[config.mk]
export PLATFORM = asap7
export DESIGN_NAME = sample_mem_writer_flat
export DESIGN_NICKNAME = d
export VERILOG_FILES = /design/src/rtl/sample_pkg.sv /design/src/rtl/sample_mem_writer_if.sv /design/src/rtl/sample_fifo.sv /design/src/rtl/sample_mem_writer.sv /design/src/flat_wrapper.sv
export SDC_FILE = /design/constraint.sdc
export NUM_CORES = 1
export LEC_CHECK = 0
export ABC_AREA = 1
export BUFFER_PORTS_ARGS = -buffer_cell BUFx2_ASAP7_75t_R
export CORE_MARGIN = 1
export CORE_UTILIZATION = 50
export CORNER = TC
export DETAILED_ROUTE_END_ITERATION = 10
export PLACE_DENSITY_LB_ADDON = 0.15
export SKIP_LAST_GASP = 1
export SLEW_MARGIN = 25
export SYNTH_ARGS = -nofsm -noshare
export SYNTH_HDL_FRONTEND = slang
export SYNTH_SLANG_ARGS = --single-unit
export TNS_END_PERCENT = 1
[constraint.sdc]
# times in ps, capacitances in fF
create_clock -name clk -period 475 [get_ports clk]
set_clock_uncertainty 5 [all_clocks]
set_input_delay 118.75 -clock clk [delete_from_list [all_inputs] [get_ports clk]]
set_output_delay 118.75 -clock clk [all_outputs]
set_load 0.5 [all_outputs]
[src/rtl/sample_pkg.sv]
// -----------------------------------------------------------------------------
// sample_pkg
// Shared constants and helpers for the sample capture path. It is used by the
// packet generator, the memory writer and the readback blocks.
//   calc_dw         : bits per memory word
//   calc_wpp        : memory words per sample packet
//   calc_addr_width : word-address width for a given memory capacity
//   DROP_CNT_W      : width of the saturating dropped-packet counter
//   wr_state_e      : memory-writer FSM states
// -----------------------------------------------------------------------------
package sample_pkg;

    localparam int DROP_CNT_W = 16;

    typedef enum logic {
        ST_IDLE = 1'b0,
        ST_XFER = 1'b1
    } wr_state_e;

    function automatic int calc_dw(input int mem_word_bytes);
        return 8 * mem_word_bytes;
    endfunction

    function automatic int calc_wpp(input int packet_bits, input int mem_word_bytes);
        return packet_bits / (8 * mem_word_bytes);
    endfunction

    function automatic int calc_addr_width(input int capacity_bytes, input int mem_word_bytes);
        return $clog2(capacity_bytes / mem_word_bytes);
    endfunction

endpackage

[src/rtl/sample_mem_writer_if.sv]
// -----------------------------------------------------------------------------
// sample_mem_writer_if
// Word-write port between the sample memory writer and the memory controller.
//   mem_wr_req  : writer -> controller, word write request
//   mem_wr_addr : writer -> controller, word address
//   mem_wr_data : writer -> controller, word data
//   mem_wr_ack  : controller -> writer, word accepted when req & ack
// -----------------------------------------------------------------------------
interface sample_mem_writer_if #(
    parameter int ADDR_WIDTH = 26,
    parameter int DATA_WIDTH = 16
);
    logic                  mem_wr_req;
    logic [ADDR_WIDTH-1:0] mem_wr_addr;
    logic [DATA_WIDTH-1:0] mem_wr_data;
    logic                  mem_wr_ack;

    modport master (
        output mem_wr_req,
        output mem_wr_addr,
        output mem_wr_data,
        input  mem_wr_ack
    );

    modport slave (
        input  mem_wr_req,
        input  mem_wr_addr,
        input  mem_wr_data,
        output mem_wr_ack
    );
endinterface

[src/rtl/sample_fifo.sv]
// -----------------------------------------------------------------------------
// sample_fifo
// Synchronous FIFO with a registered occupancy count and a flush.
//   clk, reset : clock, asynchronous active-high reset (control only)
//   flush_i    : empty the FIFO (wins over push/pop)
//   push_i     : write wdata_i (ignored while full)
//   pop_i      : advance the head (ignored while empty)
//   rdata_o    : head entry (valid while not empty)
//   full_o, empty_o, count_o : status from the registered count
// -----------------------------------------------------------------------------
module sample_fifo #(
    parameter int WIDTH = 8,
    parameter int DEPTH = 16
) (
    input  logic                     clk,
    input  logic                     reset,
    input  logic                     flush_i,
    input  logic                     push_i,
    input  logic                     pop_i,
    input  logic [WIDTH-1:0]         wdata_i,
    output logic [WIDTH-1:0]         rdata_o,
    output logic                     full_o,
    output logic                     empty_o,
    output logic [$clog2(DEPTH):0]   count_o
);
    localparam int PTR_W = $clog2(DEPTH);
    localparam int CNT_W = PTR_W + 1;

    logic [WIDTH-1:0] mem_q [DEPTH];
    logic [PTR_W-1:0] wr_ptr_q;
    logic [PTR_W-1:0] rd_ptr_q;
    logic [CNT_W-1:0] cnt_q;
    logic             do_push;
    logic             do_pop;

    assign full_o  = (cnt_q == CNT_W'(DEPTH));
    assign empty_o = (cnt_q == '0);
    assign count_o = cnt_q;
    assign rdata_o = mem_q[rd_ptr_q];

    assign do_push = push_i & ~full_o & ~flush_i;
    assign do_pop  = pop_i & ~empty_o & ~flush_i;

    always_ff @(posedge clk or posedge reset) begin
        if (reset) begin
            wr_ptr_q <= '0;
            rd_ptr_q <= '0;
            cnt_q    <= '0;
        end else if (flush_i) begin
            wr_ptr_q <= '0;
            rd_ptr_q <= '0;
            cnt_q    <= '0;
        end else begin
            if (do_push) wr_ptr_q <= wr_ptr_q + 1'b1;
            if (do_pop)  rd_ptr_q <= rd_ptr_q + 1'b1;
            cnt_q <= cnt_q + CNT_W'(do_push) - CNT_W'(do_pop);
        end
    end

    // Storage carries data only; it needs no reset.
    always_ff @(posedge clk) begin
        if (do_push) mem_q[wr_ptr_q] <= wdata_i;
    end
endmodule

[src/rtl/sample_mem_writer.sv]
// -----------------------------------------------------------------------------
// sample_mem_writer
// Buffers sample packets from the packet generator and writes each packet to
// memory as WPP consecutive words (low word first) at address slot*WPP.
//   clk, reset     : clock, asynchronous active-high reset
//   write_enable   : one-cycle strobe, samplePacket/sample_number valid
//   samplePacket   : packet to store
//   sample_number  : packet slot index (low ADDR_WIDTH bits used)
//   clear          : synchronous start-of-capture clear
//   mem            : word-write port (req/addr/data out, ack in)
//   busy           : FIFO non-empty or a packet in flight
//   overflow       : sticky, at least one packet dropped
//   dropped_count  : saturating count of dropped packets
// -----------------------------------------------------------------------------
module sample_mem_writer
    import sample_pkg::*;
#(
    parameter int SAMPLE_PACKET_WIDTH = 32,
    parameter int MEMORY_WORD_WIDTH   = 2,
    parameter int MEMORY_CAPACITY     = 2**27,
    parameter int ADDR_WIDTH          = calc_addr_width(MEMORY_CAPACITY, MEMORY_WORD_WIDTH),
    parameter int FIFO_DEPTH          = 16
) (
    input  logic                           clk,
    input  logic                           reset,
    input  logic                           write_enable,
    input  logic [SAMPLE_PACKET_WIDTH-1:0] samplePacket,
    input  logic [31:0]                    sample_number,
    input  logic                           clear,
    sample_mem_writer_if.master            mem,
    output logic                           busy,
    output logic                           overflow,
    output logic [DROP_CNT_W-1:0]          dropped_count
);
    localparam int WPP     = calc_wpp(SAMPLE_PACKET_WIDTH, MEMORY_WORD_WIDTH);
    localparam int DW      = calc_dw(MEMORY_WORD_WIDTH);
    localparam int ENTRY_W = ADDR_WIDTH + SAMPLE_PACKET_WIDTH;
    localparam int IDX_W   = (WPP > 1) ? $clog2(WPP) : 1;
    localparam int CNT_W   = $clog2(FIFO_DEPTH) + 1;

    localparam logic [IDX_W-1:0]      LAST_IDX = IDX_W'(WPP - 1);
    localparam logic [ADDR_WIDTH-1:0] WPP_A    = ADDR_WIDTH'(WPP);

    wr_state_e                      state_q, state_d;
    logic [SAMPLE_PACKET_WIDTH-1:0] pkt_q, pkt_d;
    logic [ADDR_WIDTH-1:0]          base_q, base_d;
    logic [IDX_W-1:0]               idx_q, idx_d;
    logic                           overflow_q;
    logic [DROP_CNT_W-1:0]          dropped_q;

    logic                           fifo_push;
    logic                           fifo_pop;
    logic                           fifo_full;
    logic                           fifo_empty;
    logic [CNT_W-1:0]               fifo_count;
    logic [ENTRY_W-1:0]             fifo_head;
    logic                           drop;
    logic                           unused_sample_bits;

    assign unused_sample_bits = ^sample_number[31:ADDR_WIDTH];

    // clear wins over a same-cycle strobe; that packet is neither stored nor dropped.
    assign fifo_push = write_enable & ~fifo_full & ~clear;
    assign drop      = write_enable &  fifo_full & ~clear;

    sample_fifo #(
        .WIDTH (ENTRY_W),
        .DEPTH (FIFO_DEPTH)
    ) u_fifo (
        .clk     (clk),
        .reset   (reset),
        .flush_i (clear),
        .push_i  (fifo_push),
        .pop_i   (fifo_pop),
        .wdata_i ({sample_number[ADDR_WIDTH-1:0], samplePacket}),
        .rdata_o (fifo_head),
        .full_o  (fifo_full),
        .empty_o (fifo_empty),
        .count_o (fifo_count)
    );

    always_comb begin
        state_d  = state_q;
        pkt_d    = pkt_q;
        base_d   = base_q;
        idx_d    = idx_q;
        fifo_pop = 1'b0;
        unique case (state_q)
            ST_IDLE: begin
                if (!fifo_empty && !clear) begin
                    fifo_pop = 1'b1;
                    pkt_d    = fifo_head[SAMPLE_PACKET_WIDTH-1:0];
                    base_d   = fifo_head[SAMPLE_PACKET_WIDTH +: ADDR_WIDTH] * WPP_A;
                    idx_d    = '0;
                    state_d  = ST_XFER;
                end
            end
            ST_XFER: begin
                if (mem.mem_wr_ack) begin
                    if (idx_q != LAST_IDX) begin
                        idx_d = idx_q + 1'b1;
                    // Chain straight into the next packet to keep req high.
                    end else if (!fifo_empty && !clear) begin
                        fifo_pop = 1'b1;
                        pkt_d    = fifo_head[SAMPLE_PACKET_WIDTH-1:0];
                        base_d   = fifo_head[SAMPLE_PACKET_WIDTH +: ADDR_WIDTH] * WPP_A;
                        idx_d    = '0;
                    end else begin
                        state_d = ST_IDLE;
                    end
                end
            end
            default: state_d = ST_IDLE;
        endcase
    end

    always_ff @(posedge clk or posedge reset) begin
        if (reset) begin
            state_q <= ST_IDLE;
            pkt_q   <= '0;
            base_q  <= '0;
            idx_q   <= '0;
        end else begin
            state_q <= state_d;
            pkt_q   <= pkt_d;
            base_q  <= base_d;
            idx_q   <= idx_d;
        end
    end

    always_ff @(posedge clk or posedge reset) begin
        if (reset) begin
            overflow_q <= 1'b0;
            dropped_q  <= '0;
        end else if (clear) begin
            overflow_q <= 1'b0;
            dropped_q  <= '0;
        end else if (drop) begin
            overflow_q <= 1'b1;
            if (dropped_q != '1) dropped_q <= dropped_q + DROP_CNT_W'(1);
        end
    end

    // Outputs come from registers only, so reset drops req without a clock edge.
    assign mem.mem_wr_req  = (state_q == ST_XFER);
    assign mem.mem_wr_addr = base_q + ADDR_WIDTH'(idx_q);
    assign mem.mem_wr_data = pkt_q[int'(idx_q)*DW +: DW];

    assign busy          = (fifo_count != '0) | (state_q == ST_XFER);
    assign overflow      = overflow_q;
    assign dropped_count = dropped_q;
endmodule

[src/flat_wrapper.sv]
// flat-port wrapper written by rule: the top's interface ports become plain ports
module sample_mem_writer_flat import sample_pkg::*;
#(
    parameter int SAMPLE_PACKET_WIDTH = 32,
    parameter int MEMORY_WORD_WIDTH   = 2,
    parameter int MEMORY_CAPACITY     = 2**27,
    parameter int ADDR_WIDTH          = calc_addr_width(MEMORY_CAPACITY, MEMORY_WORD_WIDTH),
    parameter int FIFO_DEPTH          = 16
)
  (clk, reset, write_enable, samplePacket, sample_number, clear, busy, overflow, dropped_count, mem_mem_wr_req, mem_mem_wr_addr, mem_mem_wr_data, mem_mem_wr_ack);
  sample_mem_writer_if #(.ADDR_WIDTH(ADDR_WIDTH), .DATA_WIDTH((16))) mem_i ();
  input  logic clk;
  input  logic reset;
  input  logic write_enable;
  input  logic [SAMPLE_PACKET_WIDTH-1:0] samplePacket;
  input  logic [31:0] sample_number;
  input  logic clear;
  output logic busy;
  output logic overflow;
  output logic [DROP_CNT_W-1:0] dropped_count;
  output wire logic [$bits(mem_i.mem_wr_req)-1:0] mem_mem_wr_req;
  output wire logic [$bits(mem_i.mem_wr_addr)-1:0] mem_mem_wr_addr;
  output wire logic [$bits(mem_i.mem_wr_data)-1:0] mem_mem_wr_data;
  input wire logic [$bits(mem_i.mem_wr_ack)-1:0] mem_mem_wr_ack;
  assign mem_mem_wr_req = mem_i.mem_wr_req;
  assign mem_mem_wr_addr = mem_i.mem_wr_addr;
  assign mem_mem_wr_data = mem_i.mem_wr_data;
  assign mem_i.mem_wr_ack = mem_mem_wr_ack;
  sample_mem_writer #(.SAMPLE_PACKET_WIDTH(SAMPLE_PACKET_WIDTH), .MEMORY_WORD_WIDTH(MEMORY_WORD_WIDTH), .MEMORY_CAPACITY(MEMORY_CAPACITY), .ADDR_WIDTH(ADDR_WIDTH), .FIFO_DEPTH(FIFO_DEPTH)) u_core (.clk(clk), .reset(reset), .write_enable(write_enable), .samplePacket(samplePacket), .sample_number(sample_number), .clear(clear), .mem(mem_i), .busy(busy), .overflow(overflow), .dropped_count(dropped_count));
endmodule
# --- After elaboration in Yosys (flattened, before gate mapping) ---
# Memory sizes are Yosys's and may differ from the RTL's.
# Cells that the tools add are included.
totals:
  out_inout_bits: 61
  ff_bits: 90
  word_cells: 80
  n_memories: 1
  mem_bits_rw: 928
memory_table:
  columns: ["memory", "depth", "width", "read_ports", "rd_clocked_by_memory_dff", "wr", "line", "source"]
  rows:
  - ["u_core.u_fifo.mem_q", 16, 58, 1, 0, 1, "sample_fifo.sv:29", "logic [WIDTH-1:0] mem_q [DEPTH];"]
classes:
  n_reduce_logical: 12
  n_mux: 32
  bitwise: 13
  eq_ne: 5
  shifts: 1
  addsub: 7
op_table:
  columns: ["operator", "n"]
  rows:
  - ["32-bit 2-to-1 mux", 3]
  - ["26-bit 2-to-1 mux", 3]
  - ["32-bit one-hot mux with 2 select lines", 1]
  - ["26-bit one-hot mux with 2 select lines", 1]
  - ["16-bit 2-to-1 mux", 3]
  - ["32-bit by 6-bit indexed part select with 16-bit output", 1]
  - ["26-bit by 1-bit adder with 26-bit output", 1]
  - ["16-bit by 1-bit adder with 16-bit output, second input constant", 1]
  - ["4-bit 2-to-1 mux", 4]
  - ["16-bit inequality test, second input constant", 1]
  - ["1-bit 2-to-1 mux", 13]
  - ["4-bit by 1-bit adder with 4-bit output, second input constant", 2]
  - ["1-bit bitwise AND", 8]
  - ["2-bit nonzero test", 4]
  - ["1-bit one-hot mux with 2 select lines", 3]
  - ["2-bit AND reduction", 3]
  - ["5-bit by 1-bit adder with 5-bit output", 1]
  - ["5-bit equality test, second input constant", 1]
  - ["5-bit zero test", 1]
  - ["5-bit 2-to-1 mux", 1]
  - ["5-bit nonzero test", 1]
  - ["5-bit by 1-bit subtractor with 5-bit output", 1]
  - ["2-bit inequality test, second input constant", 2]
  - ["1-bit NOT", 4]
  - ["5 further kinds", 6]

# --- Logic depth before layout (Yosys ltp) ---
# Gate-level depths: netlist (run 1).
depth:
  word_depth: 11
  ltp_mapped: 12

# --- By module ---
# From an unflattened synthesis (run 1), not the netlist that was laid out.
unflattened:
  hier_cells: 5129
  area_unflattened_um2: 703.543
by_module_without_submodules:
  columns: ["mod", "cells_per_inst", "area_per_inst_um2", "n_inst"]
  rows:
  - ["sample_fifo", 4720, 644.917, 1]
  - ["sample_mem_writer", 409, 58.626, 1]

# --- Least setup slack after synthesis (run 1) ---
# OpenSTA, ideal clock, no wires.
synth_timing:
  kind: "input -> register"
  start: "in mem_mem_wr_ack"
  end: "reg u_core.u_fifo.cnt_q[4], in the netlist u_core.u_fifo.count_o[4]"
  stages: 10
  slack_ps: 64.3
  arrival_time_ps: 384.6
  cell_sequence: "AO21x1 -> NAND2x1 -> XOR2x2 -> NAND2x1 -> INVx1 -> FAx1 -> NOR2x1 -> AO32x1 -> NAND2x1 -> AND3x1"
synth_between:
  elab_chain_cells: 6
synth_lines:
  columns: ["item", "line", "source"]
  rows:
  - ["from (decl)", "flat_wrapper.sv:24", "input wire logic [$bits(mem_i.mem_wr_ack)-1:0] mem_mem_wr_ack;"]
  - ["1-bit 2-to-1 mux", "sample_mem_writer.sv:99", "if (mem.mem_wr_ack) begin"]
  - ["1-bit one-hot mux with 2 select lines", "sample_mem_writer.sv:88", "unique case (state_q)"]
  - ["1-bit bitwise AND (2 in series)", "sample_fifo.sv:42", "assign do_pop = pop_i & ~empty_o & ~flush_i;"]
  - ["5-bit by 1-bit subtractor with 5-bit output", "sample_fifo.sv:56", "cnt_q <= cnt_q + CNT_W'(do_push) - CNT_W'(do_pop);"]
  - ["5-bit 2-to-1 mux", "sample_fifo.sv:49", "end else if (flush_i) begin"]
  - ["to (signal assigned)", "sample_fifo.sv:56", null]
  - ["to (decl)", "sample_fifo.sv:32", "logic [CNT_W-1:0] cnt_q;"]
# Every way passes these cells.
# A chain may end at the register's enable or synchronous reset.

# --- Worst setup path in the final report (run 1) ---
layout_timing:
  start: "reg u_core.u_fifo.cnt_q[1], in the netlist u_core.u_fifo.count_o[1]"
  end: "mem u_core.u_fifo.mem_q[7][50] (netlist bit)"
layout_between:
  elab_chain_cells: 8
layout_lines:
  columns: ["item", "line", "source"]
  rows:
  - ["5-bit equality test *", "sample_fifo.sv:36", "assign full_o = (cnt_q == CNT_W'(DEPTH));"]
  - ["1-bit NOT *", "sample_fifo.sv:41, sample_mem_writer.sv:63", null]
  - ["1-bit bitwise AND (2 in series)", "sample_mem_writer.sv:63", "assign fifo_push = write_enable & ~fifo_full & ~clear;"]
  - ["1-bit bitwise AND * (2 in series)", "sample_fifo.sv:41", "assign do_push = push_i & ~full_o & ~flush_i;"]
  - ["1-bit 2-to-1 mux *", "sample_fifo.sv:62", "if (do_push) mem_q[wr_ptr_q] <= wdata_i;"]
  - ["1-bit 2-to-1 mux (implied by the code) *", "sample_fifo.sv:62", null]
  - ["to (decl)", "sample_fifo.sv:29", null]
# Every way passes the cells marked *; elsewhere a longest branch is shown, timed or not.

==> results of run 1 <==
-- layout make-up --
| class | instances | area, sq um | area share [%] |
|---|---|---|---|
| clock inverter | 13 | 1.41 | 0.208 |
| clock buffer | 87 | 21.9 | 3.22 |
| multi-input combinational | 3333 | 314 | 46.2 |
| timing repair buffer | 225 | 25.1 | 3.70 |
| sequential | 1001 | 300 | 44.1 |
| tie | 89 | 3.89 | 0.572 |
| tap | 333 | 9.71 | 1.43 |
| inverter | 88 | 4.14 | 0.609 |
-- sequential cells by signal, indices dropped and copies added (netlist names) --
name	cells
u_core.overflow	1
u_core.idx_q	1
u_core.u_fifo.wr_ptr_q	4
u_core.u_fifo.count_o	5
u_core.u_fifo.mem_q	912
u_core.u_fifo.rd_ptr_q	4
u_core.mem.mem_wr_req	1
u_core.pkt_q	32
u_core.dropped_count	16
u_core.base_q	25
-- synthesized netlist by cell type (13+ instances only) --
master,number,share of area [%]
NAND2x1,315,4.2
OAI21x1,60,1.1
XOR2x2,13,0.32
AOI21x1,155,2.8
BUFx3,54,0.72
DFFASRHQNx1,89,5.2
BUFx2,377,4.2
INVx1,87,0.58
OA21x2,450,7.0
AOI221x1,43,1.3
AO21x1,1164,16
DFFHQNx1,912,41
NOR2x1,763,10
AND2x2,34,0.46
AND3x1,63,0.84
OA211x2,47,0.84
OR3x1,181,2.4
-- metal layers --
| layer | vias to the layer above | part of all wire (%) |
|---|---|---|
| M7 | - | 0 |
| M5 | 0 | 1.9 |
| M1 | 16200 | - |
| M4 | 200 | 7.7 |
| M6 | 0 | 0 |
| M3 | 2007 | 48 |
| M2 | 24600 | 42 |
-- cells by family (layout without fill, tap and decap cells) --
group | count (synthesis) | count (layout) | share of synthesized area [%]
AO/OA/AOI/OAI | 1935 | 1935 | 29.0
XOR/XNOR | 13 | 13 | 0.319
adder cells (fa/ha/maj) | 1 | 1 | 0.0313
buffers and inverters | 537 | 413 | 5.99
flip-flops | 1001 | 1001 | 45.9
other | 1 | 89 | 0.00670
AND/OR/NAND/NOR | 1384 | 1384 | 18.8
-- critical path, cell delays in order (launching register included) --
cell and delay [ps]:
DFFASRHQNx1 85, NAND2x1 31, NOR2x1 23, AOI21x1 24, BUFx3 29, INVx1 13
OR3x1 44, NOR2x1 32, BUFx24 37, NOR2x1 26, AO21x1 28
-- worst paths after layout --
path	from	end	slack (ps)
setup / recovery	u_core.u_fifo.count_o[1]	u_core.u_fifo.mem_q[7][50]	27
hold / removal	reset	u_core.base_q[4]	20
setup reg to reg	u_core.u_fifo.count_o[1]	u_core.u_fifo.mem_q[7][50]	27
hold reg to reg	u_core.dropped_count[14]	u_core.dropped_count[14]	58
max in group asynchronous	reset	u_core.u_fifo.rd_ptr_q[0]	303
min in group clk	clear	u_core.mem.mem_wr_req	36
-- power breakdown --
| group | total, mW | switching, mW | internal [mW] |
|---|---|---|---|
| Sequential | 3.62 | 0.371 | 3.25 |
| Combinational | 2.96 | 1.41 | 1.55 |
| Clock | 1.86 | 0.887 | 0.969 |
| Total | 8.44 | 2.67 | 5.76 |
==> impl_metrics.tcl, run 1 <==
set metrics [dict create \
    die_area_sq_um 1450 \
    cts_buffers 54 \
    p_total_mw 8.44 \
    synthCells 4872 \
    place_hpwl_mm 7.98 \
    p_leak_nw 629 \
    port_buffers 122 \
    seq_area_frac_synth_pct 45.9 \
    design_area_sq_um 680 \
    worst-slew-pin-transition_ps 267 \
    m2_usage_pct 30.4 \
    status "finished, final reports clean" \
    cts_resized 0 \
    crit_path_start_kind "flop" \
    die_y_um 38.1 \
    vias 43000 \
    grt_pass1_vias 37900 \
    cts.path.max_buffers 3 \
    die_w_um 38.1 \
    clock_latency_ps 111 \
    rsz0062_at_grt "false" \
    layout_commonest_cell "AO21x1" \
    fin_crit_ps 448 \
    max_freq_mhz 2230 \
    antennaDiodeCount 0 \
    drive_above_1_share_pct 18.5 \
    grt_max_degree 277 \
    cts.clk_slew.worst_paths_ps 17 \
    crit_fanout 74 \
    finalWorstSetupSlack_ps 26.9 \
    whs_ps 20.4 \
    final_cell_mix "1164 x AO21x1, 912 x DFFHQNx1, 763 x NOR2x1, 450 x OA21x2, 315 x NAND2x1" \
    final_util_pct 52.5 \
    min_path_type "in -> async" \
    cts_root_buffer "BUFx8" \
    area_growth_pct 4.14 \
    cts_tree "done" \
    path_class "reg -> reg" \
    synth_warnings 1 \
    placed_cell_area_sq_um 656 \
    grt_pass1_wl_mm 21.9 \
    core_sq_um 1300 \
    top_usage_layer "M2" \
    use_m3_pct 24.2 \
    synth_cell_types 34 \
    hold_buffers 0 \
    dr_wl_m4_mm 1.14 \
    m2_length_mm 6.26 \
    boundaryPins 130 \
    r2r_cells 10 \
    fin_crit_sh_pct 94.3 \
    wl_m3_mm 7.08 \
    wirelength_mm 14.8 \
    setup_viol 0 \
    required_ps 566 \
    crit_arrival_ps 539 \
    postRouteAntennaNets 0 \
    hold_viol 0 \
    syn_area_per_cell_sq_um 0.134 \
    drtPass1Iterations 4 \
    syn_area_sq_um 653 \
    synth_ff_type "DFFHQNx1" \
    ys_ff_latch 1001 \
    cp-end-kind "flop" \
    pre_cts_slack_ps 37.6 \
    fin_setup_tns_ps 0 \
    placedCellCount 5068 \
    peakVddDrop_uv 8240 \
    final_max_slew_viol_count 0 \
    dr.first_iter.drc_count 862 \
    start_util_pct 50.4 \
    nets 4862 \
    slew_headroom_pct 16.5 \
    cellPowerDensity_nw_per_um2 12400 \
    place.gp.congestion 0.548 \
    drv_cap 0 \
    cts_htree_levels 2 \
    track_usage_pct 11.9 \
    drc_errors 0 \
    rows 133 \
    grt.overflow.total 0 \
    nFillCells 6407 \
    postSynth.asyncResetShare_pct 8.89 \
    grt_use_m4_pct 1.51 \
    cts_sinks 1001 \
    via_per_inst 8.32 \
    finalNonFillerCells 5169 \
    post-cts-setup-buffer-count 0 \
    drt-wirelength-per-cell_um 2.85 \
]
(Power assumes the default switching activity.)
==> run 2: changes to the inputs <==
--- a/config.mk
+++ b/config.mk
@@ -8,9 +8,10 @@
 export ABC_AREA = 1
 export BUFFER_PORTS_ARGS = -buffer_cell BUFx2_ASAP7_75t_R
 export CORE_MARGIN = 1
-export CORE_UTILIZATION = 50
+export CORE_UTILIZATION = 62
 export CORNER = TC
 export DETAILED_ROUTE_END_ITERATION = 10
+export MAX_ROUTING_LAYER = M5
 export PLACE_DENSITY_LB_ADDON = 0.15
 export SKIP_LAST_GASP = 1
 export SLEW_MARGIN = 25
==> run 2 against run 1 <==
Sequential cell count did not move. Via count fell by 0.41%. Register-to-register slack improved by 8 ps. Hold slack improved by 17 ps. Clock power fell by 4%. Sequential power barely moved. Global-route usage rose by 5.9 points. Design area fell by 0.37%. Combinational power barely moved. First-iteration DRC count rose by 15%. Critical path type unchanged. Highest routed layer unchanged.
==> impl_metrics.tcl, run 2 (same netlist as run 1, synthesis figures left out) <==
set metrics [dict create \
    path_class "reg -> reg" \
    grt_max_degree 146 \
    nFillCells 5285 \
    nets 4865 \
    fin_setup_tns_ps 0 \
    cts_htree_levels 2 \
    cp-end-kind "flop" \
    slew_headroom_pct 25.0 \
    whs_ps 37.4 \
    via_per_inst 8.33 \
    required_ps 558 \
    die_w_um 34.5 \
    antennaDiodeCount 0 \
    place.gp.congestion 0.598 \
    postRouteAntennaNets 0 \
    setup_viol 0 \
    cts_resized 0 \
    clkPwrFrac_pct 21.4 \
    final_cell_mix "1164 x AO21x1, 912 x DFFHQNx1, 763 x NOR2x1, 450 x OA21x2, 315 x NAND2x1" \
    path_buf_inv 1 \
    path_cells "NAND2x1 > NOR2x1 > AOI21x1 > NAND2x2 > NOR2x2 > AND2x4 > NAND2x2 > BUFx10 > NAND2x1 > OA21x2" \
    cts.path.max_buffers 3 \
    status "finished, final reports clean" \
    core_sq_um 1040 \
    start_util_pct 62.7 \
    die_y_um 34.5 \
    drc_errors 0 \
    power_frac_comb_pct 35.1 \
    hold_buffers 0 \
    finalWorstSetupSlack_ps 35.0 \
    cts_tree "done" \
    grt_pass1_vias 37700 \
    die_area_sq_um 1190 \
    p_total_mw 8.33 \
    layout_commonest_cell "AO21x1" \
    final_max_slew_viol_count 0 \
    clock_latency_ps 111 \
    rows 119 \
    reg_top3 "u_core.u_fifo.mem_q: 912 flops, u_core.pkt_q: 32 flops, u_core.base_q: 25 flops" \
    worst-slew-pin-transition_ps 240 \
    intPower_mw 5.68 \
    rsz0062_at_grt "false" \
    area_growth_pct 3.75 \
    crit_fanout 53 \
    drtPass1Iterations 4 \
    dr.first_iter.drc_count 994 \
    wirelength_mm 13.8 \
    place_hpwl_mm 7.74 \
    cts_buffers 52 \
    track_usage_pct 17.8 \
    drive_above_1_share_pct 18.6 \
    pre_cts_slack_ps 49.7 \
    max_freq_mhz 2270 \
    crit_path_start_kind "flop" \
    grt_pass1_wl_mm 21.0 \
    peakVddDrop_uv 6710 \
    final_util_pct 65.1 \
    largest_reg_flops 912 \
    cts.clk_slew.worst_paths_ps 18 \
    regMostFlops "u_core.u_fifo.mem_q" \
    critical_path.slowest_cell "DFFASRHQNx1" \
    critPathMaxStageDelay_ps 85 \
    vias 42800 \
    p_leak_nw 625 \
    hold_viol 0 \
    drv_cap 0 \
    boundaryPins 130 \
    port_buffers 122 \
    cts_root_buffer "BUFx8" \
    grt.overflow.total 0 \
    fin_crit_ps 440 \
    p_seq_share_pct 43.4 \
    crit_arrival_ps 523 \
    switching_share_pct 31.8 \
    post-cts-setup-buffer-count 0 \
    cp_top_family "simple AND/OR/NAND/NOR gates" \
    fin_crit_sh_pct 92.6 \
    min_path_type "in -> reg" \
    p_switching_mw 2.65 \
    cellPowerDensity_nw_per_um2 12300 \
    cts_sinks 1001 \
    drt-wirelength-per-cell_um 2.69 \
]
-- run 2: changes by cell type in the layout (fill, tap and decap cells not counted), moves of 2 or more --
cell	change
INVx3	+2
CKINVDCx5p33	+3
BUFx24	-5
BUFx16f	-2
BUFx3	+7
-- run 2: area by class of cell --
cell class / instances / area, sq um / share of cell area, %
Timing Repair Buffer: 230 / 24.4 / 3.60
Sequential cell: 1001 / 300 / 44.2
Tap cell: 298 / 8.69 / 1.28
Clock inverter: 15 / 2.06 / 0.303
Clock buffer: 83 / 20.5 / 3.02
Inverter: 88 / 4.14 / 0.611
Multi-Input combinational cell: 3333 / 314 / 46.4
Tie cell: 89 / 3.89 / 0.574
-- run 2: power by group through the flow --
| stage | clock network (mW) | logic (mW) | registers (mW) |
|---|---|---|---|
| final | 1.79 | 2.93 | 3.62 |
| after global routing | 1.86 | 3.06 | 3.64 |
| after detailed placement | 0 | 2.91 | 3.70 |
| after global placement | 0 | 2.89 | 3.70 |
| after CTS | 1.79 | 2.92 | 3.62 |
| after floorplan | 0 | 2.59 | 3.64 |
-- run 2: metrics by stage --
stage / area (sq um) / cells
floorplan: 657 / 4960
global route: 678 / 5137
CTS: 678 / 5137
global placement: 655 / 5039
detailed placement: 655 / 5039
finish: 678 / 5137
-- run 2: tightest hold or removal path, stage by stage --
cell and delay (ps):
BUFx2 17, AOI21x1 12, INVx1 9, NAND2x1 8
-- run 2: layer usage --
layer,track usage [%],vias up,wire length (um)
M7,-,-,0
M6,-,0,0
M5,2.06,0,266
M4,2.04,183,1470
M3,27.5,2482,6600
M2,34.9,23900,5500
M1,-,16200,-
-- run 2: worst paths after layout --
kind                       slack, ps                     endpoint                   startpoint  cells after the start
max reg2reg                       35   u_core.u_fifo.mem_q[14][5]     u_core.u_fifo.count_o[1]                     10
max                               35   u_core.u_fifo.mem_q[14][5]     u_core.u_fifo.count_o[1]                     10
min in group asynchronous         39             u_core.base_q[6]                        reset                      2
min                               37        u_core.mem.mem_wr_req                        clear                      4
max in group asynchronous        314             u_core.pkt_q[23]                        reset                      3
min reg2reg                       60  u_core.u_fifo.mem_q[10][35]  u_core.u_fifo.mem_q[10][35]                      2
==> run 3: changes to the inputs <==
--- a/config.mk
+++ b/config.mk
@@ -7,12 +7,14 @@
 export LEC_CHECK = 0
 export ABC_AREA = 1
 export BUFFER_PORTS_ARGS = -buffer_cell BUFx2_ASAP7_75t_R
+export CORE_ASPECT_RATIO = 1.5
 export CORE_MARGIN = 1
 export CORE_UTILIZATION = 62
 export CORNER = TC
 export DETAILED_ROUTE_END_ITERATION = 10
 export MAX_ROUTING_LAYER = M5
 export PLACE_DENSITY_LB_ADDON = 0.15
+export REMOVE_ABC_BUFFERS = 1
 export SKIP_LAST_GASP = 1
 export SLEW_MARGIN = 25
 export SYNTH_ARGS = -nofsm -noshare
==> run 3 against run 2 <==
Via count shrank 0.69%. Critical path depth shrank 1. Sequential power is essentially flat. Die area grew 0.23%. Design area grew 0.18%. Clock-buffer cell count shrank 3.
==> impl_metrics.tcl, run 3 (same netlist as run 1, synthesis figures left out) <==
set metrics [dict create \
    whs_ps 34.3 \
    grt_pass1_wl_mm 20.8 \
    post-cts-setup-buffer-count 0 \
    rr_startpoint "u_core.u_fifo.count_o[2]" \
    grt.overflow.total 0 \
    slew_headroom_pct 6.92 \
    rsz0062_at_grt "false" \
    seq_area_sq_um 300 \
    hold_buffers 0 \
    drive_above_1_share_pct 18.2 \
    die_w_um 28.5 \
    area_growth_pct 3.94 \
    cts_resized 0 \
    p_total_mw 8.29 \
    cts_tree "done" \
    rows 146 \
    reg_top3 "u_core.u_fifo.mem_q: 912 flops, u_core.pkt_q: 32 flops, u_core.base_q: 25 flops" \
    fin_setup_tns_ps 0 \
    p_leak_nw 627 \
    grt_use_m4_pct 1.55 \
    status "finished, final reports clean" \
    boundaryPins 130 \
    postRouteAntennaNets 0 \
    hold_viol 0 \
    fin_crit_sh_pct 95.8 \
    cts_htree_levels 2 \
    wirelength_mm 13.7 \
    placed_cell_area_sq_um 657 \
    cts_root_buffer "BUFx8" \
    path_class "reg -> reg" \
    ff2ff_setup_slack_ps 20 \
    setup_viol 0 \
    vias 42500 \
    place_hpwl_mm 7.43 \
    port_buffers 122 \
    crit_arrival_ps 541 \
    nets 4849 \
    cts_sinks 1001 \
    use_m3_pct 28.5 \
    antennaDiodeCount 0 \
    required_ps 561 \
    cp-end-kind "flop" \
    via_per_inst 8.20 \
    nFillCells 5484 \
    peakVddDrop_uv 5990 \
    grt_pass1_vias 38200 \
    worst-slew-pin-transition_ps 298 \
    cts.path.max_buffers 3 \
    holdCritStartpoint "clear" \
    placedCellCount 5092 \
    final_util_pct 65.1 \
    design_area_sq_um 679 \
    finalNonFillerCells 5184 \
    finalWorstSetupSlack_ps 19.9 \
    wl_m3_mm 6.84 \
    pre_cts_slack_ps 37.0 \
    core_sq_um 1040 \
    layout_commonest_cell "AO21x1" \
    crit_path_start_kind "flop" \
    m2_length_mm 5.34 \
    final_cell_mix "1164 x AO21x1, 912 x DFFHQNx1, 763 x NOR2x1, 450 x OA21x2, 315 x NAND2x1" \
    min_path_type "in -> reg" \
    grt_max_degree 129 \
    crit_fanout 52 \
    r2r_end "u_core.u_fifo.mem_q[13][45]" \
    largest_reg_flops 912 \
    drc_errors 0 \
    start_util_pct 62.6 \
    drtPass1Iterations 4 \
    clock_latency_ps 105 \
    cts.clk_slew.worst_paths_ps 20 \
    drv_cap 0 \
    track_usage_pct 17.3 \
    final_max_slew_viol_count 0 \
    m2_usage_pct 32.8 \
    die_area_sq_um 1190 \
    dr.first_iter.drc_count 892 \
    top_usage_layer "M2" \
    holdPathEnd "u_core.u_fifo.count_o[1]" \
    multi_input_area_sq_um 314 \
    r2r_cells 9 \
    drt-wirelength-per-cell_um 2.64 \
    regMostFlops "u_core.u_fifo.mem_q" \
    cts_buffers 49 \
    min_path_cells 2 \
    place.gp.congestion 0.593 \
    die_y_um 41.8 \
    fin_crit_ps 455 \
    dr_wl_m4_mm 1.29 \
    max_freq_mhz 2200 \
    cellPowerDensity_nw_per_um2 12200 \
]
## run 3: changes by cell type in the layout (fill, tap and decap cells not counted), sizes merged
cell / delta
CKINVDC: -3
INV: -2
BUF: -16
## run 3: worst max path at each step
stage | startpoint | end | cells after the start
after floorplan | u_core.u_fifo.rd_ptr_q[0] | u_core.base_q[25] | 7
after global placement | write_enable | u_core.u_fifo.count_o[4] | 12
after detailed placement | write_enable | u_core.u_fifo.mem_q[6][37] | 10
after CTS | u_core.idx_q | mem_mem_wr_data[6] | 4
after global routing | u_core.u_fifo.count_o[2] | u_core.u_fifo.mem_q[6][43] | 10
final | u_core.u_fifo.count_o[2] | u_core.u_fifo.mem_q[13][45] | 9
## run 3: worst max-delay path: stages (launching register included)
cell         delay, ps
DFFASRHQNx1         87
NAND2x2             26
NOR2x1              23
AOI21x1             38
NAND2x2             25
OR3x2               58
NOR2x2              32
BUFx24              35
NOR2x1              27
AO21x1              27
## run 3: where the power goes
group          leakage (nW)  total, mW  internal [mW]  switching (mW)
clock network          31.7       1.74          0.876           0.859
registers               216       3.60           3.24           0.359
logic                   379       2.95           1.55            1.40
## run 3: cell type report
| class | instances | share of cell area (%) |
|---|---|---|
| multi-input cells | 3333 | 46.3 |
| flip-flops and latches | 1001 | 44.1 |
| repair buffers | 217 | 3.73 |
| clock buffers | 80 | 2.93 |
| well taps | 366 | 1.57 |
| inverters | 88 | 0.610 |
| tie cells | 89 | 0.573 |
| clock inverters | 10 | 0.146 |
## run 3: metal layers
layer  vias to the layer above  share of wire (%)
M1                       16200                  -
M2                       23900                 39
M3                        2242                 50
M4                         158                9.4
M5                           0                1.5
M6                           0                  0
M7                           -                  0
